$ cat config.mk
export PLATFORM = ihp-sg13g2
export DESIGN_NAME = sci_master
export DESIGN_NICKNAME = d
export VERILOG_FILES = /design/src/rtl/sci_master.sv
export SDC_FILE = /design/constraint.sdc
export NUM_CORES = 1
export LEC_CHECK = 0
export BUFFER_PORTS_ARGS = -buffer_cell sg13g2_buf_2
export CAP_MARGIN = 15
export CORE_AREA = 18 18 141 144
export CTS_BUF_LIST = sg13g2_buf_8
export DETAILED_ROUTE_END_ITERATION = 7
export DIE_AREA = 0 0 159 162
export PLACE_DENSITY = 0.59
export SYNTH_ARGS = -nofsm -noshare
export SYNTH_HDL_FRONTEND = slang
export SYNTH_SLANG_ARGS = --single-unit
$ cat constraint.sdc
create_clock -name CLK -period 4 [get_ports CLK]
set_input_delay 0.6 -clock CLK [delete_from_list [all_inputs] [get_ports CLK]]
set_output_delay 0.6 -clock CLK [all_outputs]
set_load 0.005 [all_outputs]
$ cat src/rtl/sci_master.sv
// sci_master: round-robin arbiter and serialiser for the SCI register-access link.
// One frame is in flight at a time; each one ends with a one-cycle DONE pulse carrying read data or an abort flag.
module sci_master #(
    parameter int NUM_REQ    = 3,
    parameter int ADDR_WIDTH = 8,
    parameter int DATA_WIDTH = 8,
    parameter int TIMEOUT    = 255
) (
    input  logic                          CLK,
    input  logic                          RSTN,
    input  logic [NUM_REQ-1:0]            REQ,
    input  logic [NUM_REQ-1:0]            REQ_WNR,
    input  logic [NUM_REQ*ADDR_WIDTH-1:0] REQ_ADDR,
    input  logic [NUM_REQ*DATA_WIDTH-1:0] REQ_WDATA,
    output logic [NUM_REQ-1:0]            DONE,
    output logic [DATA_WIDTH-1:0]         RDATA,
    output logic                          ERR,
    output logic                          CSN,
    output logic                          SIN,
    input  logic                          SOUT,
    input  logic                          SACK
);
    localparam int IDX_W   = (NUM_REQ > 1) ? $clog2(NUM_REQ) : 1;
    localparam int SHIFT_W = ADDR_WIDTH + DATA_WIDTH;
    localparam int CNT_MAX = (TIMEOUT > ADDR_WIDTH)
                           ? ((TIMEOUT > DATA_WIDTH) ? TIMEOUT : DATA_WIDTH)
                           : ((ADDR_WIDTH > DATA_WIDTH) ? ADDR_WIDTH : DATA_WIDTH);
    localparam int CNT_W   = $clog2(CNT_MAX + 1);

    typedef enum logic [2:0] {
        S_IDLE,
        S_CMD,
        S_ADDR,
        S_WDATA,
        S_WAIT_ACK,
        S_RDATA,
        S_GAP
    } state_t;

    state_t                r_state;
    state_t                w_state_next;
    logic [IDX_W-1:0]      r_ptr;
    logic [IDX_W-1:0]      r_grant;
    logic                  r_wnr;
    logic [SHIFT_W-1:0]    r_shift;
    logic [CNT_W-1:0]      r_cnt;
    logic [CNT_W-1:0]      w_cnt_next;
    logic [DATA_WIDTH-1:0] r_rx;
    logic [DATA_WIDTH-1:0] w_rx_next;
    logic                  r_abort;
    logic                  w_abort_next;
    logic                  r_csn;
    logic                  r_sin;
    logic [NUM_REQ-1:0]    r_done;
    logic [DATA_WIDTH-1:0] r_rdata;
    logic                  r_err;

    logic                  w_grant_valid;
    logic [IDX_W-1:0]      w_grant_idx;
    logic                  w_frame_next;

    logic [ADDR_WIDTH-1:0] w_addr  [NUM_REQ];
    logic [DATA_WIDTH-1:0] w_wdata [NUM_REQ];

    generate
        for (genvar gi = 0; gi < NUM_REQ; gi++) begin : g_unpack
            assign w_addr[gi]  = REQ_ADDR[gi*ADDR_WIDTH +: ADDR_WIDTH];
            assign w_wdata[gi] = REQ_WDATA[gi*DATA_WIDTH +: DATA_WIDTH];
        end
    endgenerate

    // Walk offsets from farthest to nearest so the first requester after the pointer wins.
    always_comb begin
        int v_idx;
        w_grant_valid = 1'b0;
        w_grant_idx   = '0;
        v_idx         = 0;
        for (int k = NUM_REQ; k >= 1; k--) begin
            v_idx = int'(r_ptr) + k;
            if (v_idx >= NUM_REQ) begin
                v_idx = v_idx - NUM_REQ;
            end
            if (REQ[v_idx]) begin
                w_grant_valid = 1'b1;
                w_grant_idx   = IDX_W'(v_idx);
            end
        end
    end

    always_comb begin
        w_state_next = r_state;
        w_cnt_next   = r_cnt;
        w_rx_next    = r_rx;
        w_abort_next = r_abort;
        case (r_state)
            S_IDLE: begin
                w_cnt_next = '0;
                if (w_grant_valid) begin
                    w_state_next = S_CMD;
                    w_rx_next    = '0;
                    w_abort_next = 1'b0;
                end
            end
            S_CMD: begin
                w_state_next = S_ADDR;
                w_cnt_next   = '0;
            end
            S_ADDR: begin
                if (r_cnt == CNT_W'(ADDR_WIDTH - 1)) begin
                    w_cnt_next   = '0;
                    w_state_next = r_wnr ? S_WDATA : S_WAIT_ACK;
                end else begin
                    w_cnt_next = r_cnt + 1'b1;
                end
            end
            S_WDATA: begin
                if (r_cnt == CNT_W'(DATA_WIDTH - 1)) begin
                    w_cnt_next   = '0;
                    w_state_next = S_GAP;
                end else begin
                    w_cnt_next = r_cnt + 1'b1;
                end
            end
            S_WAIT_ACK: begin
                // SACK takes priority over the timeout in the final wait cycle.
                if (SACK) begin
                    w_rx_next    = (r_rx << 1) | DATA_WIDTH'(SOUT);
                    w_cnt_next   = CNT_W'(1);
                    w_state_next = (DATA_WIDTH == 1) ? S_GAP : S_RDATA;
                end else if (r_cnt == CNT_W'(TIMEOUT - 1)) begin
                    w_abort_next = 1'b1;
                    w_state_next = S_GAP;
                end else begin
                    w_cnt_next = r_cnt + 1'b1;
                end
            end
            S_RDATA: begin
                if (SACK) begin
                    w_rx_next = (r_rx << 1) | DATA_WIDTH'(SOUT);
                    if (r_cnt == CNT_W'(DATA_WIDTH - 1)) begin
                        w_state_next = S_GAP;
                    end else begin
                        w_cnt_next = r_cnt + 1'b1;
                    end
                end else begin
                    w_abort_next = 1'b1;
                    w_state_next = S_GAP;
                end
            end
            S_GAP: begin
                w_state_next = S_IDLE;
            end
            default: begin
                w_state_next = S_IDLE;
            end
        endcase
    end

    // CSN/SIN are registered from the next state so the link pins come straight off flops.
    assign w_frame_next = (w_state_next == S_CMD)      || (w_state_next == S_ADDR) ||
                          (w_state_next == S_WDATA)    || (w_state_next == S_WAIT_ACK) ||
                          (w_state_next == S_RDATA);

    always_ff @(posedge CLK) begin
        if (!RSTN) begin
            r_state <= S_IDLE;
            r_ptr   <= IDX_W'(NUM_REQ - 1);
            r_grant <= '0;
            r_wnr   <= 1'b0;
            r_shift <= '0;
            r_cnt   <= '0;
            r_rx    <= '0;
            r_abort <= 1'b0;
            r_csn   <= 1'b1;
            r_sin   <= 1'b0;
            r_done  <= '0;
            r_rdata <= '0;
            r_err   <= 1'b0;
        end else begin
            r_state <= w_state_next;
            r_cnt   <= w_cnt_next;
            r_rx    <= w_rx_next;
            r_abort <= w_abort_next;
            r_csn   <= !w_frame_next;
            r_done  <= '0;

            if (r_state == S_IDLE && w_grant_valid) begin
                r_ptr   <= w_grant_idx;
                r_grant <= w_grant_idx;
                r_wnr   <= REQ_WNR[w_grant_idx];
                r_shift <= {w_addr[w_grant_idx], w_wdata[w_grant_idx]};
                r_sin   <= REQ_WNR[w_grant_idx];
            end else if (w_state_next == S_ADDR || w_state_next == S_WDATA) begin
                r_sin   <= r_shift[SHIFT_W-1];
                r_shift <= r_shift << 1;
            end else begin
                r_sin <= 1'b0;
            end

            if (w_state_next == S_GAP) begin
                r_done  <= NUM_REQ'(1) << r_grant;
                r_rdata <= w_abort_next ? '0 : w_rx_next;
                r_err   <= w_abort_next;
            end
        end
    end

    assign DONE  = r_done;
    assign RDATA = r_rdata;
    assign ERR   = r_err;
    assign CSN   = r_csn;
    assign SIN   = r_sin;

endmodule
-- Word-level counts from Yosys, hierarchy flattened
Index checks and enable logic that the tools add are counted.
- multipliers: 0
- shifts and indexed selects: 1
- muxes and demuxes: 53
- divide/modulo/power cells: 0
- add/sub/neg operators: 7
- reduce and logical (&&, ||, !) cells: 15
- equal/unequal tests: 16
- bitwise logic cells: 2
- magnitude comparators: 8
- operators with widths (cell ; count):
    $lt A32 B4 Y1 const B ; 3
    $mux W32 ; 3
    $mux W8 ; 12
    $bmux W8 S2 ; 2
    $mux W16 ; 2
    $pmux W8 S4 ; 1
    $mux W3 ; 7
    $pmux W3 S6 ; 1
    $mux W1 ; 16
    $pmux W8 S2 ; 1
    $eq A3 B3 Y1 const B ; 5
    $eq A3 B2 Y1 const B ; 4
    $sub A3 B2 Y4 const B ; 3
    $ge A3 B2 Y1 const B ; 3
    $add A8 B1 Y8 const B ; 1
    $bmux W1 S2 ; 4
    $eq A8 B3 Y1 const B ; 1
    $eq A8 B8 Y1 const B ; 1
    $or A8 B1 Y8 ; 1
    $add A2 B2 Y3 const B ; 2
    $eq A3 B1 Y1 const B ; 2
    $mux W2 ; 3
    $reduce_or A2 Y1 ; 3
    $logic_or A1 B1 Y1 ; 5
    15 further kinds ; 16
- ROM bits: 0
- bits of input ports: 58
- word-level logic and storage cells: 115
- register bits: 55
- memories kept: 0
- bits in writable memories: 0
- latch bits: 0
- output and inout port bits: 14

-- Longest topological paths before layout
Gate-level depths: netlist (run 1).
- depth after elaboration: 17
- depth in mapped cells: 9
- mapped depth without buffers: 6

-- Least setup slack after synthesis (run 1)
No wires, ideal clock.
- path type: input -> register
- from: input port REQ[0]
- to: register r_shift[0]
- stages: 8
- data required time: 3872 ps
- path slack: 2456 ps
- library setup time: 128 ps
- buffers on the path: 2
- arrival: 1416 ps
- path through: nor2b_1 -> a22oi_1 -> buf_1 -> nand2b_1 -> buf_8 -> nor2_1 -> o21ai_1 -> o21ai_1
- cells in the longest elaborated chain, start to end: 11
- elaborated cells between the ends (all ways): 27
- those cells by class: 2 x eq/ne; 21 x mux; 1 x bitwise; 3 x reduce/logical
- RTL lines (what ; line ; RTL):
    from (decl) ; 11 ; input logic [NUM_REQ-1:0] REQ,
    $bmux W1 S2 ; 83 ; if (REQ[v_idx]) begin
    $mux W1 (implied by the code) (2 in series) ; 83 ;
    $mux W1 / $mux W2 (equally long branches) (3 in series) ; 83 ;
    $mux W3 / $not A2 Y3 (equally long branches) ; 98, 191 ;
    $pmux W3 S6 / $bmux W8 S2 (equally long branches) ; 95, 191 ;
    $eq A3 B2 Y1 / $mux W8 (equally long branches) ; 193, 191 ;
    $logic_or A1 B1 Y1 / $mux W8 (equally long branches) ; 193, 191 ;
    $reduce_bool A2 Y1 (no line) / $mux W16 (equally long branches) ; - ;
    to (signal assigned) ; 191 ; r_shift <= {w_addr[w_grant_idx], w_wdata[w_grant_idx]};
    to (signal assigned) ; 195 ; r_shift <= r_shift << 1;
    to (decl) ; 45 ; logic [SHIFT_W-1:0] r_shift;
Several ways; a longest one is shown, not always the timed one. The select of a mux whose other input is x is not followed.
A chain may end at the register's enable or synchronous reset.

-- Final worst setup path (run 1)
- from: register r_cnt[3]
- to: register r_shift[7]
- cells in the longest elaborated chain, start to end: 7
- elaborated cells between the ends (all ways): 12
- those cells by class: 4 x eq/ne; 6 x mux; 2 x reduce/logical
- RTL lines (what ; line ; RTL):
    from (decl) ; 46 ; logic [CNT_W-1:0] r_cnt;
    from (signal assigned) ; 181 ; r_cnt <= w_cnt_next;
    $eq A8 B3 Y1 / $eq A8 B8 Y1 (equally long branches) ; - ;
    $mux W3, on equally long branches ; 117, 140, 130 ;
    $mux W3, on equally long branches ; 138, 126 ;
    $pmux W3 S6 * ; 95 ; case (r_state)
    $eq A3 B2 Y1 ; 193 ; end else if (w_state_next == S_ADDR || w_state_next == S_WDATA) begin
    $logic_or A1 B1 Y1 * ; 193 ;
    $reduce_bool A2 Y1 (no line) * ; - ;
Every way passes the cells marked *; elsewhere a longest branch is shown, timed or not.

==> flow_summary.ini, run 1 <==
[cts]
holdBufCountCts = 0
clk_pin_slew_ns = 0.03
cts_num_sinks = 54
htree_levels = 3
cts_tree = built
cts_setup_buffers = 0
clk_latency_ns = 0.18
cts-buffers-inserted = 9
clockRootBuffer = buf_8
clock_path_buffers = 2
cts_resized = 0

[route]
wl_per_cell_microns = 21.68
dr.pass1.iters = 6
via_per_inst = 5.525
drt_iter0_markers = 238
final_antenna_net_count = 0
wl_metal3_mm = 4.903
metal2_length_mm = 6.231
vias = 2873
dr_wl_metal4_microns = 136
route.detailed.drc = 0
routed_wirelength_mm = 11.27

[min_path]
min_to = r_shift[0]$_SDFFE_PN0P_
min_from = r_shift[0]$_SDFFE_PN0P_
hold_path.class = register to register
holdPathStages = 2

[power_and_ir_drop]
power_leakage_nw = 541.4
peakVddDrop_mv = 2.250
power_density_nw_per_um2 = 182.0

[die]
initial_core_util_pct = 38.44
core_area_sq_um = 15270
die_area_sq_um = 25760
pin_count = 72
rows = 33
fp.dieW_microns = 159
nWellTaps = 0
die_h_microns = 162

[worst_setup_path]
critical_path.cell_chain = or4_1 -> or3_1 -> o21ai_1 -> buf_1 -> buf_1 -> mux2_2 -> a22oi_1 -> nor2_1
r2r-end = r_shift[7]$_SDFFE_PN0P_
path_class = register to register
cp_common_cell = buf_1
r2r_cells = 8
max_stage_delay_ns = 0.36
reg2reg_from = r_cnt[3]$_SDFFE_PN0P_
arrival_ns = 2.06
slowest_stage = o21ai_1
worstPathMaxFanout = 8
cp_data_required_time_ns = 4.06
worstSetupEndpointType = register
reg2reg_slack_ns = 2.01
crit_path_start_kind = register

[timing]
finalHoldViolations = 0
setup_viol = 0
relSlewSlack_pct = 83.59
fmax_mhz = 501.6
fin_tns_setup_ns = 0
post-route-period-util_pct = 49.84
fin_crit_ns = 1.994
drv_fanout = 0
slew_viol_final = 0
whs_ns = 0.2923
worstMarginPinSlew_ns = 0.4114
rsz0062_at_grt = false
skew_ns = 0.002148

[final_layout]
final_common_cell = buf_2
layout-drive-gt1-share_pct = 17.88
n_fill_cell = 964
area_delta_synth_final_pct = 18.61
final_nets = 578
antenna_cells = 0
final_cell_mix = buf_2, dfrbpq_1, tiehi

[logic_synthesis]
yosysUniqueCellTypes = 33
synth_area_leaders = dfrbpq_1, o21ai_1, nand2_1
synth_cells = 384
synth_top_area_cell = dfrbpq_1
yosysSeqAreaShare_pct = 45.08
yosysWarnings = 1
avgSynthCellArea_sq_um = 15.29
synth_top_area_share_pct = 45.08
netlist_area_sq_um = 5870
ys_seq_elements = 54

[grt]
antenna_found_initial = 0
grt_pass1_vias = 2928
grt_pass1_wl_mm = 17.81
grt-ovfl-total = 0
grtUsageTotal_pct = 5.953
grt_max_degree = 9

[placed_design]
portBuffers = 71
dp_hpwl_mm = 9.024
place_congestion = 0.5132

[flow_run]
drv_cap = 0

[status]
status = finished clean
cells by family (layout without fill, tap and decap cells):
logic type                count (synthesis)  count (layout)  share of synthesized area, %
and+or+nand+nor                         158             158                         22.82
AOI/OAI and AO/OA                        96              96                         16.31
DFF                                      54              54                         45.08
buffers and inverters                    51             134                         8.316
muxes                                    17              17                         5.627
xor gates and xnor gates                  7               7                         1.731
other                                     1              54                        0.1237
cell usage after synthesis:
master,n
o21ai_1,38
xor2_1,6
inv_1,27
mux2_1,5
buf_8,5
nand4_1,2
a21o_1,3
nand3b_1,3
a21oi_1,27
tiehi,1
a22oi_1,21
nor2_1,28
and3_1,1
buf_2,2
buf_4,5
nor3_1,9
dlygate4sd2_1,1
buf_16,1
or4_1,1
and4_1,2
nor2b_1,13
buf_1,10
or3_1,1
nand2b_1,15
a221oi_1,7
nand3_1,18
or2_1,3
xnor2_1,1
dfrbpq_1,54
and2_1,15
nor2_2,1
mux2_2,12
nand2_1,46
cell type report:
class	count	area, sq um	area share [%]
Sequential cell	54	2645	38.00
Tie cell	54	391.9	5.629
Clock inverter	2	10.89	0.1564
Inverter	27	147.0	2.111
Timing Repair Buffer	96	825.6	11.86
Multi-Input combinational cell	278	2729	39.20
Clock buffer	9	212.3	3.049
registers in the layout, indices dropped and copies added (netlist names):
signal   count
r_grant      1
r_abort      1
r_cnt        8
CSN          1
r_wnr        1
RDATA        8
r_shift     16
DONE         3
ERR          1
r_ptr        2
r_state      3
SIN          1
r_rx         8
where the power goes:
part	switching [mW]	internal (mW)
logic	0.0951	0.0855
registers	0.0139	0.773
clock network	0.132	0.167
total	0.241	1.03
layer usage:
metal | vias up | global-route usage [%] | part of all wire [%]
Metal5 | - | 0 | 0
Metal4 | 0 | 0 | 1.2
Metal3 | 40 | 9.520 | 44
Metal2 | 1264 | 15.00 | 55
Metal1 | 1569 | - | -
through the flow:
step                      util (%)  cell area, sq um  setup slack (ns)  std cells  total power, mW
final                        45.60              6962             2.006        520            1.267
after floorplan                  -              6254             2.456        437           0.9415
after global placement       44.14              6739             2.022        509           0.9724
after detailed placement     44.14              6739             1.994        509           0.9745
after global routing         45.60              6962             1.842        520            1.320
after CTS                    45.60              6962             2.014        520            1.275
worst max-delay path: cells and delay by family, from the launching register on:
kind                   cells  cell delay, ns
DFF                        1            0.20
and+or+nand+nor            3            0.52
AOI/OAI and AO/OA          2            0.45
muxes                      1            0.21
buffers and inverters      2            0.49
worst max-delay path by stage:
stage / start / endpoint / depth (start not counted)
finish: r_cnt[3]$_SDFFE_PN0P_ / r_shift[7]$_SDFFE_PN0P_ / 8
global route: r_cnt[3]$_SDFFE_PN0P_ / r_shift[8]$_SDFFE_PN0P_ / 8
CTS: r_cnt[3]$_SDFFE_PN0P_ / r_shift[7]$_SDFFE_PN0P_ / 8
detailed placement: REQ[0] / r_shift[7]$_SDFFE_PN0P_ / 10
global placement: REQ[0] / r_shift[3]$_SDFFE_PN0P_ / 10
floorplan: REQ[0] / r_shift[0]$_SDFFE_PN0P_ / 8
Note: power is estimated with default switching activity, not from simulation.
==> inputs of run 2 (changes only) <==
- ABC_AREA: unset -> 1
- CORE_AREA: 18 18 141 144 -> 18 18 144 147
- DIE_AREA: 0 0 159 162 -> 0 0 162 165
- clock period: 4 -> 2.1 ns (I/O delays scaled with it)
==> flow_summary.ini, run 2 <==
[cts]
clk_pin_slew_ns = 0.03
cts_tree = built
holdBufCountCts = 0
cts_setup_buffers = 0
cts_num_sinks = 54
clock_path_buffers = 2
clk_latency_ns = 0.17
htree_levels = 3
cts-buffers-inserted = 9
clockRootBuffer = buf_8
cts_resized = 0

[route]
drt_iter0_markers = 134
wl_per_cell_microns = 19.65
via_per_inst = 5.207
route.detailed.drc = 0
dr.pass1.iters = 4
vias = 3239
final_antenna_net_count = 0
routed_wirelength_mm = 12.22

[grt]
grt_max_degree = 9
grtUsageTotal_pct = 6.503
grt-ovfl-total = 0
antenna_found_initial = 0
grt_pass1_vias = 3439
grt_pass1_wl_mm = 20.35

[logic_synthesis]
synth_top_area_cell = dfrbpq_1
synth_cells = 481
synth-xor-area-share_pct = 0.4711
yosysMostFrequentCell = nand2_1
synth_compound_area_share_pct = 8.422
yosys_most_used_dff = dfrbpq_1
synth_top_area_share_pct = 42.93
yosysSeqAreaShare_pct = 42.93
yosysWarnings = 1
synthMuxAreaShare_pct = 0.2945
yosysUniqueCellTypes = 29
ys_top_cells_by_count = nand2_1, nor2_1, nand3_1
synth_comb_area_leader = simple AND/OR/NAND/NOR gates
netlist_area_sq_um = 6162
synth_area_leaders = dfrbpq_1, nand2_1, nand3_1
avgSynthCellArea_sq_um = 12.81
yosys.area_share.simple_pct = 39.37
ys_seq_elements = 54

[final_layout]
area_delta_synth_final_pct = 19.88
final_nets = 680
final_cell_mix = nand2_1, nor2_1, buf_2
largest_reg_flops = 16
largest-register = r_shift
layout-drive-gt1-share_pct = 15.92
final_common_cell = nand2_1
antenna_cells = 0

[worst_setup_path]
slowest_stage = dfrbpq_1
max_stage_delay_ns = 0.25
cp_common_cell = a21oi_1
r2r-end = SIN$_SDFF_PN0_
crit_path_start_kind = register
critical_path.cell_chain = xor2_1 -> a21oi_1 -> nand2_1 -> nand2_1 -> buf_2 -> buf_1 -> a21oi_1 -> o21ai_1 -> a21oi_1
reg2reg_slack_ns = 0.39
r2r_cells = 9
cp.buffers_inverters = 2
reg2reg_from = r_ptr[1]$_SDFFE_PN1P_
cp_data_required_time_ns = 2.14
critPathTopFamily = compound AO/OA/AOI/OAI gates
worstSetupEndpointType = register
worstPathMaxFanout = 8
path_class = register to register
arrival_ns = 1.74

[timing]
finalHoldViolations = 0
fin_crit_ns = 1.709
whs_ns = 0.2923
fmax_mhz = 585.2
post-route-period-util_pct = 81.37
relSlewSlack_pct = 89.87
setup_viol = 0
skew_ns = 0.002897
drv_fanout = 0
slew_viol_final = 0
rsz0062_at_grt = false
fin_tns_setup_ns = 0
worstMarginPinSlew_ns = 0.2539

[min_path]
min_from = r_grant[1]$_SDFFE_PN0P_
hold_path.class = register to register
holdPathStages = 1
min_to = DONE[0]$_SDFF_PP0_

[power_and_ir_drop]
power_density_nw_per_um2 = 429.2
peakVddDrop_mv = 7.194
power_leakage_nw = 540.6

[flow_run]
drv_cap = 0

[die]
die_h_microns = 165
nWellTaps = 0
fp.dieW_microns = 162
pin_count = 72
die_area_sq_um = 26730
initial_core_util_pct = 39.28
core_area_sq_um = 15690
rows = 33

[placed_design]
portBuffers = 71
place_congestion = 0.5566
dp_hpwl_mm = 9.859

[status]
status = finished clean
[run 2: kinds of logic after synthesis]
kind of cell,after synthesis
xor+xnor,2
simple gates,295
buf+inv,72
mux,1
other cells,1
flops,54
compound gates,56
[run 2: layout make-up]
| type | instances | area [sq um] |
|---|---|---|
| fillers | 993 | 8301 |
| clock buffers | 9 | 212.3 |
| flip-flops and latches | 54 | 2645 |
| repair buffers | 104 | 885.4 |
| clock inverters | 2 | 10.89 |
| inverters | 45 | 248.6 |
| multi-input cells | 354 | 2992 |
| tie cells | 54 | 391.9 |
[run 2: power breakdown]
group,switching [mW],internal [mW]
Combinational,0.559,0.386
Clock,0.245,0.318
Sequential,0.0419,1.62
Total,0.846,2.32
[run 2: per-stage QoR]
stage | instances | setup slack, ns | total power, mW | utilization [%] | instance area, sq um
finish | 622 | 0.3913 | 3.171 | 47.09 | 7386
detailed placement | 611 | 0.3674 | 2.621 | 45.66 | 7163
CTS | 622 | 0.3509 | 3.196 | 47.09 | 7386
floorplan | 534 | 0.8028 | 2.429 | - | 6546
global route | 622 | 0.1851 | 3.383 | 47.09 | 7386
global placement | 611 | 0.3959 | 2.610 | 45.66 | 7163
[run 2: worst reg2reg max path, delay by kind of cell (launching register included)]
kind | cells | stage delay [ns]
xor+xnor | 1 | 0.23
compound gates | 4 | 0.47
simple gates | 2 | 0.28
flops | 1 | 0.25
buf+inv | 2 | 0.34
[run 2: how the worst max path moves through the flow]
stage	cells past startpoint	slack, ns	start	to
floorplan	11	0.80	r_cnt[0]$_SDFFE_PN0P_	r_shift[10]$_SDFFE_PN0P_
global placement	9	0.40	r_ptr[1]$_SDFFE_PN1P_	SIN$_SDFF_PN0_
detailed placement	9	0.37	r_ptr[1]$_SDFFE_PN1P_	SIN$_SDFF_PN0_
CTS	9	0.35	r_ptr[1]$_SDFFE_PN1P_	SIN$_SDFF_PN0_
global route	9	0.19	r_ptr[1]$_SDFFE_PN1P_	SIN$_SDFF_PN0_
finish	9	0.39	r_ptr[1]$_SDFFE_PN1P_	SIN$_SDFF_PN0_
[run 2: per-layer routing]
metal	wire length (microns)	GRT usage, %	vias to the layer above	part of all wire, %
Metal5	0	0	-	0
Metal1	-	-	1809	-
Metal2	6262	15.60	1406	51
Metal3	5868	10.96	24	48
Metal4	90	0	0	0.74
==> inputs of run 3 (changes only) <==
- PLACE_DENSITY: 0.59 -> 0.61
- clock period: 2.1 -> 1.5 ns (I/O delays scaled with it)
==> flow_summary.ini, run 3 (synthesis gave the netlist of run 2 again) <==
[status]
status = finished clean

[worst_setup_path]
reg2reg_slack_ns = 0.13
r2r_cells = 10
reg2reg_from = r_ptr[0]$_SDFFE_PN0P_
slowest_stage = dfrbpq_1
path_class = register to register
worstSetupEndpointType = register
critical_path.cell_chain = inv_1 -> nand3_1 -> nor2b_2 -> nand2_1 -> nand2_2 -> buf_8 -> buf_2 -> a21oi_1 -> o21ai_1 -> a21oi_1
r2r-end = SIN$_SDFF_PN0_
arrival_ns = 1.41
crit_path_start_kind = register
max_stage_delay_ns = 0.20
cp_common_cell = a21oi_1
cp_data_required_time_ns = 1.54
worstPathMaxFanout = 8

[timing]
fmax_mhz = 732.5
worstMarginPinSlew_ns = 0.2464
finalHoldViolations = 0
drv_fanout = 0
post-route-period-util_pct = 91.01
slew_viol_final = 0
relSlewSlack_pct = 90.17
skew_ns = 0.002352
setup_viol = 0
fin_crit_ns = 1.365
final.setup.worst_slack_ns = 0.1349

[min_path]
hold_path.class = primary input to register
min_from = RSTN
min_to = CSN$_SDFF_PN1_
holdPathStages = 2

[cts]
htree_levels = 3
cts_tree = built
clockRootBuffer = buf_8
clk_pin_slew_ns = 0.03
cts-buffers-inserted = 9
holdBufCountCts = 0
clk_latency_ns = 0.17
clock_path_buffers = 2
cts_num_sinks = 54

[die]
nWellTaps = 0
pin_count = 72
fp.dieW_microns = 162
core_area_sq_um = 15690
die_area_sq_um = 26730
rows = 33
initial_core_util_pct = 39.28
die_h_microns = 165

[route]
final_antenna_net_count = 0
vias = 3311
route.detailed.drc = 0
dr.pass1.iters = 4
drt_iter0_markers = 185
wl_per_cell_microns = 19.71
via_per_inst = 5.190
routed_wirelength_mm = 12.58

[final_layout]
largest-register = r_shift
final_nets = 696
largest_reg_flops = 16
area_delta_synth_final_pct = 24.00
final_cell_mix = nand2_1, buf_2, nor2_1
seq_area_sq_um = 2645
final_util_pct = 48.70
final_cells = 638
antenna_cells = 0
layout-drive-gt1-share_pct = 20.06
multi_input_area_sq_um = 3034
n_fill_cell = 984

[grt]
grt_max_degree = 9
grt-ovfl-total = 0
grtUsageTotal_pct = 6.641
antenna_found_initial = 0
grt_pass1_vias = 3460
grt_pass1_wl_mm = 20.49

[placed_design]
portBuffers = 71
place_ws_ns = -0.009156
dp_hpwl_mm = 9.968
place_congestion = 0.5746
dp_cells = 623

[power_and_ir_drop]
power_leakage_nw = 530.1
power_density_nw_per_um2 = 597.1
power.total_mw = 4.562
peakVddDrop_mv = 11.76

[flow_run]
drv_cap = 0
-- run 3: changes by cell type in the layout (fill, tap and decap cells not counted), moves of 3 or more --
cell,before,now
buf_2,72,86
buf_4,0,3
buf_8,9,12
buf_1,32,28
-- run 3: layer usage --
metal | up-vias | track usage, % | routed length (microns)
Metal1 | 1848 | - | -
Metal3 | 26 | 11.60 | 6258
Metal5 | - | 0 | 0
Metal2 | 1437 | 15.39 | 6234
Metal4 | 0 | 0 | 85
-- run 3: worst max-delay path: cells and delay by family, from the launching register on --
kind,cells,cell delay (ns)
simple gates,4,0.40
buf+inv,3,0.34
compound gates,3,0.29
flops,1,0.20
-- run 3: repair_timing --
| action | in CTS | in global routing |
|---|---|---|
| pin swaps | 1 | 2 |
| resized for setup | 0 | 16 |
| setup buffers | 1 | 3 |
| setup endpoints to repair | 3 | 33 |
| hold endpoints to repair | 0 | 0 |
-- run 3: per-stage QoR --
step	TNS [ns]	hold slack [ns]	area (sq um)
detailed placement	-0.009156	0.2915	7332
floorplan	0	0.2689	6546
global placement	0	0.2890	7332
global route	-0.003038	0.1989	7640
finish	0	0.2068	7640
CTS	0	0.2002	7562
-- run 3: final cells by class --
| type | instances | area share, % |
|---|---|---|
| Sequential cell | 54 | 34.62 |
| Multi-Input combinational cell | 354 | 39.71 |
| Timing Repair Buffer | 120 | 14.37 |
| Inverter | 45 | 3.253 |
| Clock buffer | 9 | 2.778 |
| Clock inverter | 2 | 0.1425 |
| Tie cell | 54 | 5.129 |
-- run 3: power by group --
part	internal [mW]	switching (mW)
clock network	0.446	0.352
registers	2.27	0.0578
logic	0.629	0.810
-- run 3: worst max path at each step --
stage / startpoint / end / slack, ns / cells past startpoint
final: r_ptr[0]$_SDFFE_PN0P_ / SIN$_SDFF_PN0_ / 0.13 / 10
after global routing: r_ptr[0]$_SDFFE_PN0P_ / r_shift[5]$_SDFFE_PN0P_ / -0.003 / 11
after CTS: r_ptr[1]$_SDFFE_PN1P_ / SIN$_SDFF_PN0_ / 0.04 / 10
after detailed placement: r_ptr[1]$_SDFFE_PN1P_ / SIN$_SDFF_PN0_ / -0.009 / 10
after global placement: r_ptr[0]$_SDFFE_PN0P_ / SIN$_SDFF_PN0_ / 0.09 / 10
after floorplan: r_cnt[0]$_SDFFE_PN0P_ / r_shift[10]$_SDFFE_PN0P_ / 0.20 / 11
